### src/rtl/register_file.sv
// rtl/register_file.sv - 4x16 register file, two combinational read ports, one write port
// Same-cycle writes are forwarded to the read ports; reset clears storage and masks outputs.
module register_file #(
   parameter int DATA_WIDTH = 16,
   parameter int ADDR_WIDTH = 2
) (
   input  logic                  clk,
   input  logic                  reset,
   input  logic [ADDR_WIDTH-1:0] reg1,
   input  logic [ADDR_WIDTH-1:0] reg2,
   input  logic [ADDR_WIDTH-1:0] wreg,
   input  logic [DATA_WIDTH-1:0] wdata,
   input  logic                  write_en,
   output logic [DATA_WIDTH-1:0] data1,
   output logic [DATA_WIDTH-1:0] data2
);

   localparam int DEPTH = 2 ** ADDR_WIDTH;

   logic [DATA_WIDTH-1:0] entry [DEPTH];
   logic                  fwd1;
   logic                  fwd2;

   always_ff @(posedge clk or posedge reset) begin
      if (reset) begin
         for (int i = 0; i < DEPTH; i++) begin
            entry[i] <= '0;
         end
      end else if (write_en) begin
         entry[wreg] <= wdata;
      end
   end

   assign fwd1 = write_en && (reg1 == wreg);
   assign fwd2 = write_en && (reg2 == wreg);

   // Outputs are held at zero during reset so a pending write cannot leak through forwarding.
   always_comb begin
      data1 = entry[reg1];
      if (fwd1) begin
         data1 = wdata;
      end
      if (reset) begin
         data1 = '0;
      end
   end

   always_comb begin
      data2 = entry[reg2];
      if (fwd2) begin
         data2 = wdata;
      end
      if (reset) begin
         data2 = '0;
      end
   end

endmodule

### config.mk
export PLATFORM = asap7
export DESIGN_NAME = register_file
export DESIGN_NICKNAME = d
export VERILOG_FILES = /design/src/rtl/register_file.sv
export SDC_FILE = /design/constraint.sdc
export NUM_CORES = 1
export LEC_CHECK = 0
export BUFFER_PORTS_ARGS = -buffer_cell BUFx2_ASAP7_75t_R
export CAP_MARGIN = 20
export CORE_MARGIN = 1.5
export CORE_UTILIZATION = 54
export CORNER = WC
export CTS_BUF_LIST = BUFx8_ASAP7_75t_R
export CTS_CLUSTER_DIAMETER = 20
export DETAILED_ROUTE_END_ITERATION = 10
export GPL_ROUTABILITY_DRIVEN = 0
export MAX_ROUTING_LAYER = M5
export PLACE_DENSITY_LB_ADDON = 0.15
export SLEW_MARGIN = 20
export SYNTH_ARGS = -nofsm -noshare
export SYNTH_HDL_FRONTEND = slang
export SYNTH_SLANG_ARGS = --single-unit
### constraint.sdc
# times in ps, capacitances in fF
create_clock -name clk -period 1060 [get_ports clk]
set_input_delay 53 -clock clk [delete_from_list [all_inputs] [get_ports clk]]
set_output_delay 53 -clock clk [all_outputs]
set_load 0.5 [all_outputs]
### asap7_excerpts/config.mk
# Some lines of asap7/config.mk
# A value set with ?= is a default, which the design's own settings replace.
export DONT_USE_CELLS          = *x1p*_ASAP7* *xp*_ASAP7*
export DONT_USE_CELLS          += SDF* ICG*
export IO_PLACER_H             ?= M4
export IO_PLACER_V             ?= M5
export PLACE_DENSITY ?= 0.60
export MIN_ROUTING_LAYER       ?= M2
export MIN_CLK_ROUTING_LAYER   ?= M4
export MAX_ROUTING_LAYER       ?= M7
### asap7_excerpts/tech.lef
# Some lines of asap7/lef/asap7_tech_1x_201209.lef
LAYER M2
  TYPE ROUTING ;
  DIRECTION HORIZONTAL ;
  WIDTH 0.018 ;
  PITCH 0.045 0.036 ;
END M2
LAYER M3
  TYPE ROUTING ;
  DIRECTION VERTICAL ;
  PITCH 0.036 ;
  WIDTH 0.018 ;
END M3
LAYER M4
  TYPE ROUTING ;
  DIRECTION HORIZONTAL ;
  PITCH 0.048 ;
  WIDTH 0.024 ;
END M4
LAYER M5
  TYPE ROUTING ;
  DIRECTION VERTICAL ;
  PITCH 0.048 ;
  WIDTH 0.024 ;
END M5
LAYER M6
  TYPE ROUTING ;
  DIRECTION HORIZONTAL ;
  PITCH 0.064 ;
  WIDTH 0.032 ;
END M6
LAYER M7
  TYPE ROUTING ;
  DIRECTION VERTICAL ;
  PITCH 0.064 ;
  WIDTH 0.032 ;
  TYPE ROUTING ;
  DIRECTION VERTICAL ;
END M7
# Some lines of asap7/lef/asap7sc7p5t_28_R_1x_220121a.lef
SITE asap7sc7p5t
  CLASS CORE ;
  SIZE 0.054 BY 0.270 ;
END asap7sc7p5t
### asap7_excerpts/setRC.tcl
# Some lines of asap7/setRC.tcl
# Resistance in kohm and capacitance in fF, per um of wire. Final timing uses extracted values instead.
set_layer_rc -layer M2 -resistance 4.62311E-02 -capacitance 1.84542E-01
set_layer_rc -layer M3 -resistance 3.63251E-02 -capacitance 1.53955E-01
set_layer_rc -layer M4 -resistance 2.03083E-02 -capacitance 1.89434E-01
set_layer_rc -layer M5 -resistance 1.93005E-02 -capacitance 1.71593E-01
set_layer_rc -layer M6 -resistance 1.18619E-02 -capacitance 1.76146E-01
set_layer_rc -layer M7 -resistance 1.25311E-02 -capacitance 1.47030E-01
set_wire_rc -signal -resistance 3.23151E-02 -capacitance 1.73323E-01
set_wire_rc -clock -resistance 5.13971E-02 -capacitance 1.44549E-01
### asap7_excerpts/cells.lib
/* Excerpt of the cell library that the flow read, with its values unchanged. Cells: for some kinds
   of gate, the type with the most instances after synthesis of the first run. It also covers part
   of the worst setup path after synthesis of the first run. Delay tables are given for some arcs of
   that path. Where several tables fit an arc's edges, the slowest sets its delay; tables that set
   no delay on this path are left out. Further tables are examples, with their first few index
   points only. Units and nominal conditions, the same in each file, are given once. Everything else
   is left out. */
/* asap7/lib/NLDM/asap7sc7p5t_INVBUF_RVT_SS_nldm_220122.lib.gz */
library (asap7sc7p5t_INVBUF_RVT_SS_nldm_211120) {
  delay_model : table_lookup;
  capacitive_load_unit (1,ff);
  leakage_power_unit : "1pW";
  time_unit : "1ps";
  voltage_unit : "1V";
  input_threshold_pct_fall : 50;
  input_threshold_pct_rise : 50;
  nom_temperature : 100;
  nom_voltage : 0.63;
  output_threshold_pct_fall : 50;
  output_threshold_pct_rise : 50;
  slew_lower_threshold_pct_fall : 10;
  slew_lower_threshold_pct_rise : 10;
  slew_upper_threshold_pct_fall : 90;
  slew_upper_threshold_pct_rise : 90;
  operating_conditions (PVT_0P63V_100C) {
    process : 1;
    temperature : 100;
    voltage : 0.63;
  }
  lu_table_template (delay_template_7x7_x1) {
    variable_1 : input_net_transition;
    variable_2 : total_output_net_capacitance;
  }
  cell (BUFx2_ASAP7_75t_R) {
    area : 0.0729;
    pin (Y) {
      direction : output;
      function : "A";
      timing () {
        related_pin : "A";
        timing_sense : positive_unate;
        timing_type : combinational;
        cell_fall (delay_template_7x7_x1) {
          index_1 ("5, 10, 20, 40, 80, 160, 320");
          index_2 ("1.44, 2.88, 5.76, 11.52, 23.04, 46.08, 92.16");
          values ( \
            "27.6902, 32.3373, 40.2369, 54.6986, 82.7959, 138.678, 250.223", \
            "29.3422, 33.9744, 41.8852, 56.3616, 84.4575, 140.361, 251.908", \
            "32.9584, 37.607, 45.5072, 60.0092, 88.1342, 144.035, 255.588", \
            "39.9892, 44.6455, 52.5143, 66.8659, 94.9252, 150.788, 262.339", \
            "51.0861, 56.051, 64.2226, 78.8034, 106.827, 162.144, 273.686", \
            "65.5947, 71.0918, 79.6918, 94.6481, 122.853, 178.479, 288.892", \
            "84.2326, 90.3932, 99.7744, 115.247, 143.56, 199.475, 310.949" \
          );
        }
      }
    }
    pin (A) {
      direction : input;
      capacitance : 0.5065;
    }
  }
  cell (INVx1_ASAP7_75t_R) {
    area : 0.04374;
    leakage_power () {
      value : 707.158;
    }
    pin (Y) {
      direction : output;
      function : "!A";
      timing () {
        related_pin : "A";
        timing_sense : negative_unate;
        timing_type : combinational;
        cell_fall (delay_template_7x7_x1) {
          index_1 ("5, 10, 20, 40, 80, 160, 320");
          index_2 ("0.72, 1.44, 2.88, 5.76, 11.52, 23.04, 46.08");
          values ( \
            "8.10077, 11.6397, 18.61, 32.5206, 60.4052, 116.053, 227.272", \
            "10.0385, 13.475, 20.5114, 34.4091, 62.2385, 117.783, 229.035", \
            "13.3213, 17.2632, 24.2587, 38.2193, 66.037, 121.527, 232.688", \
            "17.9629, 23.5335, 31.9242, 45.8725, 73.6283, 129.002, 240.03", \
            "24.2246, 32.2549, 44.0278, 61.344, 89.3587, 144.255, 254.776", \
            "32.7812, 43.8698, 60.0924, 84.6722, 119.795, 176.055, 286.655", \
            "43.8774, 59.4999, 82.2933, 116.631, 166.354, 236.966, 349.355" \
          );
        }
      }
    }
    pin (A) {
      direction : input;
      capacitance : 0.578766;
    }
  }
}
/* asap7/lib/NLDM/asap7sc7p5t_OA_RVT_SS_nldm_211120.lib.gz */
library (asap7sc7p5t_OA_RVT_SS_nldm_211120) {
  lu_table_template (delay_template_7x7_x1) {
    variable_1 : input_net_transition;
    variable_2 : total_output_net_capacitance;
  }
  cell (OA211x2_ASAP7_75t_R) {
    area : 0.11664;
    pin (Y) {
      direction : output;
      function : "(A1 * B * C) + (A2 * B * C)";
      timing () {
        related_pin : "C";
        timing_sense : positive_unate;
        timing_type : combinational;
        when : "(A1 * A2 * B)";
        cell_fall (delay_template_7x7_x1) {
          index_1 ("5, 10, 20, 40, 80, 160, 320");
          index_2 ("1.44, 2.88, 5.76, 11.52, 23.04, 46.08, 92.16");
          values ( \
            "55.3076, 61.622, 71.4805, 87.7391, 116.997, 173.55, 285.534", \
            "56.8892, 63.1709, 73.0247, 89.2667, 118.586, 175.052, 287.016", \
            "60.2558, 66.5479, 76.3532, 92.6877, 122.004, 178.452, 290.452", \
            "67.6786, 73.9354, 83.786, 100.105, 129.462, 185.945, 297.911", \
            "82.7357, 88.9136, 98.7675, 115.105, 144.441, 200.895, 312.886", \
            "109.168, 115.834, 126.065, 142.508, 171.878, 228.248, 340.224", \
            "146.833, 154.321, 165.662, 183.218, 213.314, 269.73, 381.673" \
          );
        }
      }
    }
    pin (A1) {
      direction : input;
      capacitance : 0.452518;
    }
    pin (A2) {
      direction : input;
      capacitance : 0.481403;
    }
    pin (B) {
      direction : input;
      capacitance : 0.364942;
    }
    pin (C) {
      direction : input;
      capacitance : 0.375156;
    }
  }
  cell (OA21x2_ASAP7_75t_R) {
    area : 0.10206;
    leakage_power () {
      value : 2495.68;
    }
    pin (Y) {
      direction : output;
      function : "(A1 * B) + (A2 * B)";
    }
    pin (A1) {
      direction : input;
      capacitance : 0.513005;
    }
    pin (A2) {
      direction : input;
      capacitance : 0.542924;
    }
    pin (B) {
      direction : input;
      capacitance : 0.531608;
    }
  }
}
/* asap7/lib/NLDM/asap7sc7p5t_SEQ_RVT_SS_nldm_220123.lib */
library (asap7sc7p5t_SEQ_RVT_SS_nldm_220123) {
  power_lut_template (passive_power_template_7x1) {
    variable_1 : input_transition_time;
  }
  cell (DFFASRHQNx1_ASAP7_75t_R) {
    area : 0.37908;
    leakage_power () {
      value : 4004.39;
    }
    pin (QN) {
      direction : output;
      function : "IQN";
    }
    pin (CLK) {
      direction : input;
      capacitance : 0.433982;
      internal_power () {
        when : "(!D * !RESETN * !SETN * !QN)";
        rise_power (passive_power_template_7x1) {
          index_1 ("5, 10, 20");
          values ( \
            "0.212268, 0.210696, 0.208206" \
          );
        }
      }
    }
    pin (D) {
      direction : input;
      capacitance : 0.527811;
    }
    pin (RESETN) {
      direction : input;
      capacitance : 0.704025;
    }
    pin (SETN) {
      direction : input;
      capacitance : 1.02641;
    }
    ff (IQN,IQNN) {
      clear : "!SETN";
      clocked_on : "CLK";
      next_state : "!D";
      preset : "!RESETN";
    }
  }
}
/* asap7/lib/NLDM/asap7sc7p5t_SIMPLE_RVT_SS_nldm_211120.lib.gz */
library (asap7sc7p5t_SIMPLE_RVT_SS_nldm_211120) {
  power_lut_template (power_template_7x7_x1) {
    variable_1 : input_transition_time;
    variable_2 : total_output_net_capacitance;
  }
  cell (NAND2x1_ASAP7_75t_R) {
    area : 0.08748;
    leakage_power () {
      value : 1019.9;
    }
    pin (Y) {
      direction : output;
      function : "(!A) + (!B)";
      internal_power () {
        related_pin : "B";
        rise_power (power_template_7x7_x1) {
          index_1 ("5, 10");
          index_2 ("0.72, 1.44");
          values ( \
            "0.154834, 0.159677", \
            "0.148475, 0.154539" \
          );
        }
      }
    }
    pin (A) {
      direction : input;
      capacitance : 0.924899;
    }
    pin (B) {
      direction : input;
      capacitance : 0.924444;
    }
  }
}
* Word-level counts from Yosys, hierarchy flattened
Cells that the tools add are included.
** Cells by class
- $lt $le $gt $ge :: 4
- Equality and inequality tests :: 2
- Reduce and logical (&&, ||, !) cells :: 3
- Bitwise gates (word level) :: 3
- Multiplexer cells :: 13
** Operators by type and width (count)
- 16-bit two-way mux :: 9
- 16-bit binary-select mux with 2-bit select :: 2
- 64-bit bitwise mux :: 1
- 16-bit demux with 2-bit select :: 1
- 3-bit >= comparator, second input constant :: 3
- 2-bit inverter with 3-bit output :: 3
- 2-bit == test :: 2
- 1-bit logical AND :: 3
- 3-bit by 1-bit less-than comparator with 1-bit output, second input constant :: 1
** Word-level totals
- Output and inout port bits :: 32
- Register bits :: 64
- Input bits :: 25
- Logic and storage cells :: 29

* Depth between registers and ports, before layout
Gate-level depths: netlist of the first run.
- Depth in word-level cells :: 6
- Depth in mapped cells :: 7

* Least setup slack after synthesis of the first run
OpenSTA, ideal clock, no wires.
- Kind :: input-to-output
- From :: input port reset
- To :: output port data1[10]
- Path buffers :: 2
- Data arrival time :: 377.5 ps
- Required time :: 1007.0 ps
- Path slack :: 629.5 ps
- Stages :: 4
- Path through :: INVx1 -> BUFx2 -> OA211x2 -> BUFx6f
** On the way
- Longest elaborated chain between the ends :: 1
** Ends and longest elaborated chain
- start, declared :: line 8 : input logic reset,
- 16-bit two-way mux :: line 43 : if (reset) begin
- end, declared :: line 14 : output logic [DATA_WIDTH-1:0] data1,
Every way passes these cells.

* Final worst setup path of the first run
- From :: input port reg2[0]
- To :: output port data2[10]
** On the way
- Longest elaborated chain between the ends :: 6
- Elaborated cells on any way between the ends :: 8
- Those cells by class :: eq/ne: 1; mux: 5; bitwise: 1; reduce/logical: 1
** Ends and longest elaborated chain
- start, declared :: line 10 : input logic [ADDR_WIDTH-1:0] reg2,
- 2-bit inverter with 3-bit output (implied by the code) :: line 49 : data2 = entry[reg2];
- 16-bit binary-select mux with 2-bit select :: line 49
- 16-bit two-way mux (implied by the code) (2 in series) :: line 49
- 16-bit two-way mux * :: line 50 : if (fwd2) begin
- 16-bit two-way mux * :: line 53 : if (reset) begin
- end, declared :: line 15 : output logic [DATA_WIDTH-1:0] data2
Mark *: on every way between the ends. The rest lies on a longest branch, timed or not. The select of a mux whose other input is x is not followed.

* Use of the excerpt's cells after synthesis of the first run
** Cells by type
- NAND2x1 :: count 130, area 11.372 um^2
- OA21x2 :: count 96, area 9.798 um^2
- DFFASRHQNx1 :: count 64, area 24.261 um^2
- OA211x2 :: count 64, area 7.465 um^2
- INVx1 :: count 54, area 2.362 um^2
- BUFx2 :: count 29, area 2.114 um^2
- other types (11) :: count 87, area 12.262 um^2
- all cells :: count 524, area 69.634 um^2

* Slew, load and delay along the worst setup path after synthesis of the first run
OpenSTA, ideal clock, no wires.
** Start of the path
- Kind :: input-to-output
- Input arrival :: 53.0 ps
** Arcs
- INVx1 :: timing arc A->Y, transitions rise->fall, slew at the input 0.0 ps, fanout 6, output load 2.62 fF, arc delay 15.5 ps
- BUFx2 :: timing arc A->Y, transitions fall->fall, slew at the input 28.4 ps, fanout 73, output load 48.18 fF, arc delay 151.9 ps
- OA211x2 :: timing arc C->Y, transitions fall->fall, slew at the input 243.7 ps, fanout 1, output load 1.12 fF, arc delay 127.3 ps
- BUFx6f :: timing arc A->Y, transitions fall->fall, slew at the input 31.1 ps, fanout 1, output load 0.50 fF, arc delay 29.8 ps
** At the end point
- Data arrival time :: 377.5 ps
- Required time :: 1007.0 ps
- Path slack :: 629.5 ps

==> run summary, run 1 <==
Critical-path maximum fanout = 36
Largest Register = entry
Max reg flops = 64
RSZ-0062 raised after global routing = false
Status = completed
Max Cap Viol = 0
Worst path max stage delay = 144 ps
Post-route clock period utilization = 53.8%
Largest family of logic cells by synthesized area = compound AO/OA/AOI/OAI gates
Max-slew violations = 0
Sink Count = 64
Vias post-DR = 4,936
Inserted Diodes = 0
Max clock buf depth = 2
Root cell of the clock tree = BUFx8
Final setup violation count = 0
Clk_skew = 0 ps
# DRC = 0
Peak supply drop = 0.838 mV
Vias in the first global route = 4,351
Critical path class = in -> out
DP Wirelength = 898 um
Hold Path Cell Cnt = 2
Slew HR = 25.0%
Tightest Pin Transition = 240 ps
Postcts setup bufs = 0
Nets = 613
Most frequent cell after synthesis = NAND2x1
Routed WL per cell = 2.17 um
Reg clk slew, reported paths = 21 ps
Die X = 14.4 um
Post-synth top area share = 34.8%
Iter 0 DRT Violations = 160
Seq/Total Area, Yosys = 34.8%
Yosys warning count = 1
Largest net degree at the start of global routing = 97
Vias per cell = 7.33
Cell Chain, Critical Path = BUFx3 > BUFx2 > NAND2x1 > OA211x2 > AO221x1 > OA211x2 > BUFx2
Crit path launch type = input pin
Worst setup margin = 489 ps
Primary FF master, synth = DFFASRHQNx1
DIE HEIGHT = 14.4 um
Simple-gate share of the synthesized area = 17.2%
Cts repair resizes = 0
F_max = 1750 MHz
Post-route antenna net violation count = 0
First-pass GRT wire length = 2.25 mm
CP Data Required Time = 1007 ps
Core area = 126 um2
Critical Path AT = 518 ps
Final wirelength = 1.46 mm
LEAKAGE = 637 nW
Worst-skew pair later-pin latency = 75 ps
Setup crit end kind = output port
Syn avg cell area = 0.133 um2
Busiest grt layer = M2
CTS buffer count = 9
Post-synthesis cell type count = 17
WP buf/inv = 3
#FFs+latches synth = 64
Die area = 206 um2
Power per cell area = 2470 mW/mm2
M2 Resource Use GR = 19.4%
Fillcell total = 721
GR Util M3 = 17.3%
Initial Util = 55.5%
Largest area contributor in the netlist = DFFASRHQNx1
Post-synth ARST share = 100%
Worst reg-to-reg path cell count = 2
Most frequent cells after synthesis = 130 x NAND2x1, 96 x OA21x2, 64 x DFFASRHQNx1, 64 x OA211x2, 54 x INVx1
CP max stage cell = BUFx2
Synth top area cells = DFFASRHQNx1 35%, NAND2x1 16%, OA21x2 14%
Total gr overflow = 0
Layout area overhead = 5.23%
Fin. Hold Viols = 0
Total negative setup slack = 0 ps
Mapped Cells = 524
M4 usage in global routing = 2.08%
Compound-Gate Fraction of Synth Area = 31.5%
Rows = 41
DR pass1 iterations = 4
Global Route Usage Sum = 11.1%
Biggest regs = entry: 64 flops
Cell family with most CP delay = buffers and inverters
CTS tree = built
Cts hold-fix bufs = 0
Critical path depth in cells = 7
# IOs = 57
Adder-cell share of the synthesized area = 0%
Mapped Area = 69.6 um2
Share of cells above drive strength 1 = 40.6%
XOR/XNOR Fraction of Synth Area = 0.963%
Tmin final = 571 ps
H-tree lvl count = 3
Hold Crit Class = in -> reg
Pre-CTS WS = 500 ps
I/O Buffers = 56
[cell usage in the layout (no fill, tap or decap)]
cell	instances
INVx1	55
OA211x2	64
NAND2x1	130
TIEHIx1	64
BUFx2	60
INVx3	1
BUFx6f	1
AND2x4	1
OR3x1	4
AND2x2	1
BUFx8	12
XNOR2x2	2
OA21x2	96
AO221x1	32
BUFx3	2
DFFASRHQNx1	64
XNOR2x1	2
[power breakdown]
part / leakage (nW) / internal (mW) / switching [mW] / total, mW
registers: 174 / 0.0628 / 0.00982 / 0.0728
logic: 423 / 0.0338 / 0.0242 / 0.0584
clock network: 40.3 / 0.0301 / 0.0196 / 0.0498
[path summary, 6_finish.rpt]
| check | startpoint | end | slack (ps) |
|---|---|---|---|
| max | reg2[0] | data2[10] | 489 |
| min | wdata[12] | entry[28] | 24 |
| max reg2reg | entry[3] | entry[3] | 850 |
| min reg2reg | entry[63] | entry[63] | 104 |
| max in group asynchronous | reset | entry[58] | 956 |
| min in group asynchronous | reset | entry[16] | 40 |
[metal layers]
| metal | vias up | routed length, um |
|---|---|---|
| M6 | 0 | 0 |
| M2 | 2731 | 517 |
| M3 | 331 | 727 |
| M7 | - | 0 |
| M4 | 44 | 166 |
| M1 | 1830 | - |
| M5 | 0 | 47 |
[area by class of cell]
class | instances | area (um2) | area share (%)
repair buffers | 63 | 4.69 | 6.41
inverters | 54 | 2.39 | 3.26
clock buffers | 12 | 2.10 | 2.87
well taps | 82 | 2.39 | 3.26
clock inverters | 2 | 0.0875 | 0.119
tie cells | 64 | 2.80 | 3.82
flip-flops and latches | 64 | 24.3 | 33.1
multi-input cells | 332 | 34.6 | 47.2
[per-stage QoR]
step           cells  area, um2  util, %  power (mW)  hold WS (ps)
2_1_floorplan    587       72.4        -       0.130          67.8
3_3_place_gp     659       71.1     56.6       0.131           104
4_1_cts          673       73.3     58.4       0.182          22.1
6_report         673       73.3     58.4       0.181          24.1
3_5_place_dp     659       71.1     56.6       0.132           103
5_1_grt          673       73.3     58.4       0.188          20.7
[cells by family (layout without fill, tap and decap cells)]
kind of cell	after synthesis	count (layout)
xor+xnor	4	4
compound gates	192	192
simple gates	136	136
flops	64	64
other cells	1	64
buf+inv	127	131
(Power assumes the default switching activity.)
==> run 2: changes to the inputs <==
Clock period 1060 ps to 525 ps, I/O delays scaled along.
==> run 2 against run 1 <==
Effect of this change: global-route usage is 0.13 points higher; critical path depth is 1 lower; die area stayed put; sequential power is 100% higher; flip-flop and latch count stayed put; sequential share of layout area is 0.99 points lower; utilization is 1.8 points higher; critical endpoint is now data2[6].
==> run summary, run 2 (synthesized netlist as in run 1, its figures left out) <==
Status = completed
Root cell of the clock tree = BUFx8
CP Data Required Time = 499 ps (-508 ps)
Nets = 640 (+4.4%)
Worst reg-to-reg path cell count = 2 (unchanged)
Initial Util = 55.5% (unchanged)
First-pass GRT wire length = 2.30 mm (+2.1%)
Layout area overhead = 8.48%
Setup crit end kind = output port
M4 wire length = 144 um (-13%)
I/O Buffers = 56 (unchanged)
Iter 0 DRT Violations = 138 (-14%)
F_max = 2230 MHz
Fin area = 75.5 um2 (+3.1%)
Net switching fraction of the power = 29.9% (+0.24 points)
Inserted Diodes = 0 (unchanged)
DIE HEIGHT = 14.4 um (unchanged)
Biggest regs = entry: 64 flops
Critical path depth in cells = 6 (-1)
Tightest Pin Transition = 229 ps (-10.5 ps)
Slew HR = 28.3% (+3.3 points)
Max Cap Viol = 0 (unchanged)
Commonest non-fill, non-tap cells in the layout = 130 x NAND2x1, 96 x OA21x2, 82 x BUFx2
Crit path launch type = input pin
Sequential Power Share = 39.6% (-0.6 points)
CTS buffer count = 9 (unchanged)
Max clock buf depth = 2 (unchanged)
Max layer used = M5
Clk_skew = 0 ps (unchanged)
Max reg flops = 64 (unchanged)
Sw Pwr = 0.110 mW (+110%)
Max-slew violations = 0 (unchanged)
Commonest non-fill, non-tap cell in the layout = NAND2x1
Vias in the first global route = 4,627 (+6.3%)
Rows = 41 (unchanged)
Post-route antenna net violation count = 0 (unchanged)
Cell mode on critical path = BUFx2
Tmin final = 448 ps
Worst setup margin = 77.2 ps (-412 ps)
Die area = 206 um2 (unchanged)
DP Wirelength = 963 um (+7.2%)
Cts repair resizes = 0 (unchanged)
# IOs = 57 (unchanged)
Vias per cell = 7.23 (-1.5%)
Worst path max stage delay = 96 ps (-48 ps)
Largest Register = entry
Placed cell area = 72.1 um2 (+1.4%)
Combinational fraction of design power = 32.7% (+0.4 points)
Cell family with most CP delay = simple AND/OR/NAND/NOR gates
Routed WL per cell = 2.09 um (-3.7%)
Routed M2 length = 553 um (+7.0%)
Final setup violation count = 0 (unchanged)
Critical path class = in -> out
Vias post-DR = 5,074 (+2.8%)
Peak supply drop = 1.75 mV (+110%)
LEAKAGE = 671 nW (+5.4%)
# DRC = 0 (unchanged)
WP buf/inv = 2 (-1)
Final wirelength = 1.47 mm (+0.41%)
Reg clk slew, reported paths = 22 ps (about the same)
Global Route Usage Sum = 11.3% (+0.13 points)
CP max stage cell = NAND2x1
M3 WL = 709 um (-2.5%)
H-tree lvl count = 3 (unchanged)
R2r startpoint = entry[1]
Hold Crit Class = in -> async
Post-route clock period utilization = 85.3%
Pre-CTS WS = 86.6 ps (-414 ps)
RSZ-0062 raised after global routing = false
Critical Path AT = 422 ps (-96 ps)
Cell Chain, Critical Path = BUFx2 > XNOR2x1 > AND2x2 > NAND2x1 > OA211x2 > BUFx2
CP startpoint = reg2[1]
Fin. Hold Viols = 0 (unchanged)
Clock power share = 27.7% (+0.2 points)
Power per cell area = 4900 mW/mm2 (+98%)
Core area = 126 um2 (unchanged)
Die X = 14.4 um (unchanged)
Share of cells above drive strength 1 = 43.5% (+2.9 points)
CTS tree = built
DR pass1 iterations = 4 (unchanged)
Worst-skew pair later-pin latency = 75 ps (about the same)
Worst R2R Setup Slack = 317 ps (-533 ps)
Critical-path maximum fanout = 18 (-50%)
Internal power = 0.259 mW (+100%)
Sink Count = 64 (unchanged)
Largest net degree at the start of global routing = 65 (-33%)
Total negative setup slack = 0 ps (unchanged)
Total gr overflow = 0 (unchanged)
-- run 2: cell types whose count changed in the layout (fill, tap and decap cells not counted) --
cell and delta:
BUFx2 +22, BUFx3 +3, BUFx5 +1, BUFx6f +1
INVx1 -1, INVx2 +3
-- run 2: per-stage QoR --
step / hold slack, ps / cells / util [%] / power (mW)
after floorplan: 41.1 / 587 / - / 0.261
after global placement: 77.0 / 670 / 57.4 / 0.266
after detailed placement: 77.4 / 670 / 57.4 / 0.267
after CTS: 5.30 / 702 / 60.2 / 0.371
after global routing: 6.65 / 702 / 60.2 / 0.383
final: 4.20 / 702 / 60.2 / 0.370
-- run 2: power by group through the flow --
stage               logic [mW]  clock network (mW)  registers, mW
floorplan                0.115                   0          0.146
global placement         0.117                   0          0.148
detailed placement       0.119                   0          0.148
CTS                      0.121               0.103          0.147
global route             0.127               0.108          0.148
finish                   0.121               0.102          0.147
-- run 2: worst paths after layout --
path                             end
setup reg to reg            entry[1]
max in group asynchronous  entry[24]
hold reg to reg            entry[61]
setup / recovery            data2[6]
min in group clk           entry[49]
hold / removal             entry[16]
-- run 2: area by class of cell --
cell class                      instances  area (um2)
Clock buffer                           12        2.10
Clock inverter                          4       0.219
Fill cell                             685        50.0
Inverter                               54        2.39
Multi-Input combinational cell        332        34.6
Sequential cell                        64        24.3
Tap cell                               82        2.39
Tie cell                               64        2.80
Timing Repair Buffer                   90        6.82
-- run 2: worst reg2reg max path, delay by kind of cell, from the launching register on --
family	cells	stage delay [ps]
compound gates	1	38
flops	1	111
simple gates	1	32
-- run 2: routing by layer --
| layer | global-route usage (%) | up-vias |
|---|---|---|
| M7 | - | - |
| M6 | - | 0 |
| M5 | 3.28 | 0 |
| M4 | 1.72 | 53 |
| M3 | 17.0 | 318 |
| M2 | 20.2 | 2818 |
| M1 | - | 1885 |
-- run 2: what timing repair did --
action / CTS / global route
hold endpoints to repair: 64 / 0
hold buffers: 16 / 0
setup buffers: 0 / 0
==> run 3: changes to the inputs <==
Clock period 525 ps to 430 ps, I/O delays scaled along.
==> run 3 against run 2 <==
Effect of this change: via count rose by 0.91%; clock power rose by 8%; sequential share of layout area is 0.23 points lower; largest cell class unchanged; total power rose by 19%; flip-flop and latch count unchanged; final area increased by 0.73%; clock skew unchanged; register-to-register slack got worse by 120 ps; combinational power up 24%; largest power group unchanged; hold slack improved by 11 ps; global-route usage rose by 0.21 points.
==> run summary, run 3 (synthesized netlist as in run 1, its figures left out) <==
Initial Util = 55.5% (unchanged)
Critical path class = reg -> out
Sink Count = 64 (unchanged)
Cell Chain, Critical Path = NAND2x1 > OA211x2 > AO221x1 > OA211x2 > BUFx2
H-tree lvl count = 3 (unchanged)
Commonest non-fill, non-tap cell in the layout = NAND2x1
Biggest regs = entry: 64 flops
Post-route clock period utilization = 97.3%
Fillcell total = 692 (+1.0%)
# DRC = 0 (unchanged)
M2 Resource Use GR = 21.0% (+0.76 points)
Clk_skew = 0 ps (unchanged)
Root cell of the clock tree = BUFx8
Final setup violation count = 0 (unchanged)
Largest net degree at the start of global routing = 65 (unchanged)
R2R Path End = entry[2]
Worst path max stage delay = 105 ps (+9 ps)
Max clock buf depth = 2 (unchanged)
Core area = 126 um2 (unchanged)
Critical-path maximum fanout = 3 (-15)
Peak supply drop = 1.95 mV (+11%)
Pre-CTS WS = 18.2 ps (-68.3 ps)
Post-route antenna net violation count = 0 (unchanged)
RSZ-0062 raised after global routing = false
Vias post-DR = 5,120 (+0.91%)
Die X = 14.4 um (unchanged)
Worst R2R Setup Slack = 197 ps (-120 ps)
Power per cell area = 5770 mW/mm2 (+18%)
Dpl cells = 672 (+0.30%)
M4 wire length = 156 um (+8.3%)
Worst-skew pair later-pin latency = 74 ps (about the same)
Max Cap Viol = 0 (unchanged)
Tightest Pin Transition = 213 ps (-16.7 ps)
CTS buffer count = 9 (unchanged)
Die area = 206 um2 (unchanged)
Setup crit end kind = output port
# IOs = 57 (unchanged)
Commonest non-fill, non-tap cells in the layout = 130 x NAND2x1, 96 x OA21x2, 84 x BUFx2
Worst setup margin = 11.4 ps (-65.7 ps)
Final wirelength = 1.48 mm (+0.68%)
Routed WL per cell = 2.09 um (about the same)
Worst reg-to-reg path cell count = 3 (+1)
Fin area = 76.1 um2 (+0.73%)
Tmin final = 419 ps
Total power draw = 0.439 mW (+19%)
CP Data Required Time = 409 ps (-90 ps)
DIE HEIGHT = 14.4 um (unchanged)
Share of cells above drive strength 1 = 43.7% (+0.13 points)
Routed M2 length = 565 um (+2.2%)
I/O Buffers = 56 (unchanged)
Nets = 647 (+1.1%)
Vias in the first global route = 4,593 (-0.73%)
Max reg flops = 64 (unchanged)
Final core occ = 60.6% (+0.44 points)
Critical Path AT = 397 ps (-25 ps)
Cts repair resizes = 0 (unchanged)
Layout area overhead = 9.28%
M3 WL = 701 um (-1.1%)
Vias per cell = 7.24 (+0.19%)
DP Wirelength = 1.01 mm (+4.6%)
Iter 0 DRT Violations = 98 (-29%)
Cell mode on critical path = OA211x2
Final hold slack = 15.4 ps (+11.2 ps)
Max-slew violations = 0 (unchanged)
Crit path launch type = flip-flop
Rows = 41 (unchanged)
Placed cell area = 72.3 um2 (+0.30%)
GR Util M3 = 16.9% (-0.029 points)
Inserted Diodes = 0 (unchanged)
LEAKAGE = 681 nW (+1.5%)
Slew HR = 33.5% (+5.2 points)
Reg clk slew, reported paths = 20 ps (-2 ps)
Fin. Hold Viols = 0 (unchanged)
F_max = 2390 MHz
Busiest grt layer = M2
R2r startpoint = entry[2]
DR pass1 iterations = 4 (unchanged)
Total negative setup slack = 0 ps (unchanged)
Largest Register = entry
Status = completed
Global Route Usage Sum = 11.5% (+0.21 points)
Hold Crit Class = in -> async
CTS tree = built
M4 usage in global routing = 1.97% (+0.25 points)
CP max stage cell = DFFASRHQNx1
First-pass GRT wire length = 2.33 mm (+1.4%)
Finished Layout Cells = 707 (+0.71%)
Total gr overflow = 0 (unchanged)
## run 3: final cells by class
class	count	area, um2	area share [%]
inverter	54	2.39	3.14
sequential	64	24.3	31.9
tap	82	2.39	3.14
clock buffer	10	1.75	2.30
tie	64	2.80	3.68
timing repair buffer	97	7.76	10.2
clock inverter	4	0.190	0.249
multi-input combinational	332	34.6	45.4
## run 3: timing repair
item / 4_1_cts / 5_1_grt
setup buffers: 0 / 1
endpoints found under the setup margin: 0 / 1
hold buffers: 16 / 2
hold endpoints to repair: 64 / 5
## run 3: worst max path at each step
stage,startpoint,end,cells after the start,slack [ps]
2_1_floorplan,reset,data1[10],4,62
3_3_place_gp,reg2[1],data2[6],6,25
3_5_place_dp,reg2[0],data2[8],6,18
4_1_cts,entry[2],data1[2],5,9
5_1_grt,entry[0],data2[0],5,3
6_report,entry[15],data2[15],5,11
## run 3: worst max-delay path: cells and delay by family (launching register included)
family | cells | cell delay (ps)
flops | 1 | 105
compound gates | 3 | 165
simple gates | 1 | 21
buf+inv | 1 | 32
## run 3: power by group
group	internal, mW	switching [mW]
Clock	0.0629	0.0473
Sequential	0.155	0.0242
Combinational	0.0876	0.0616
Total	0.305	0.133
## run 3: layer usage
| metal | part of all wire (%) | vias to the layer above |
|---|---|---|
| M7 | 0 | - |
| M6 | 0 | 0 |
| M5 | 3.5 | 0 |
| M4 | 11 | 50 |
| M3 | 48 | 328 |
| M2 | 38 | 2844 |
| M1 | - | 1898 |
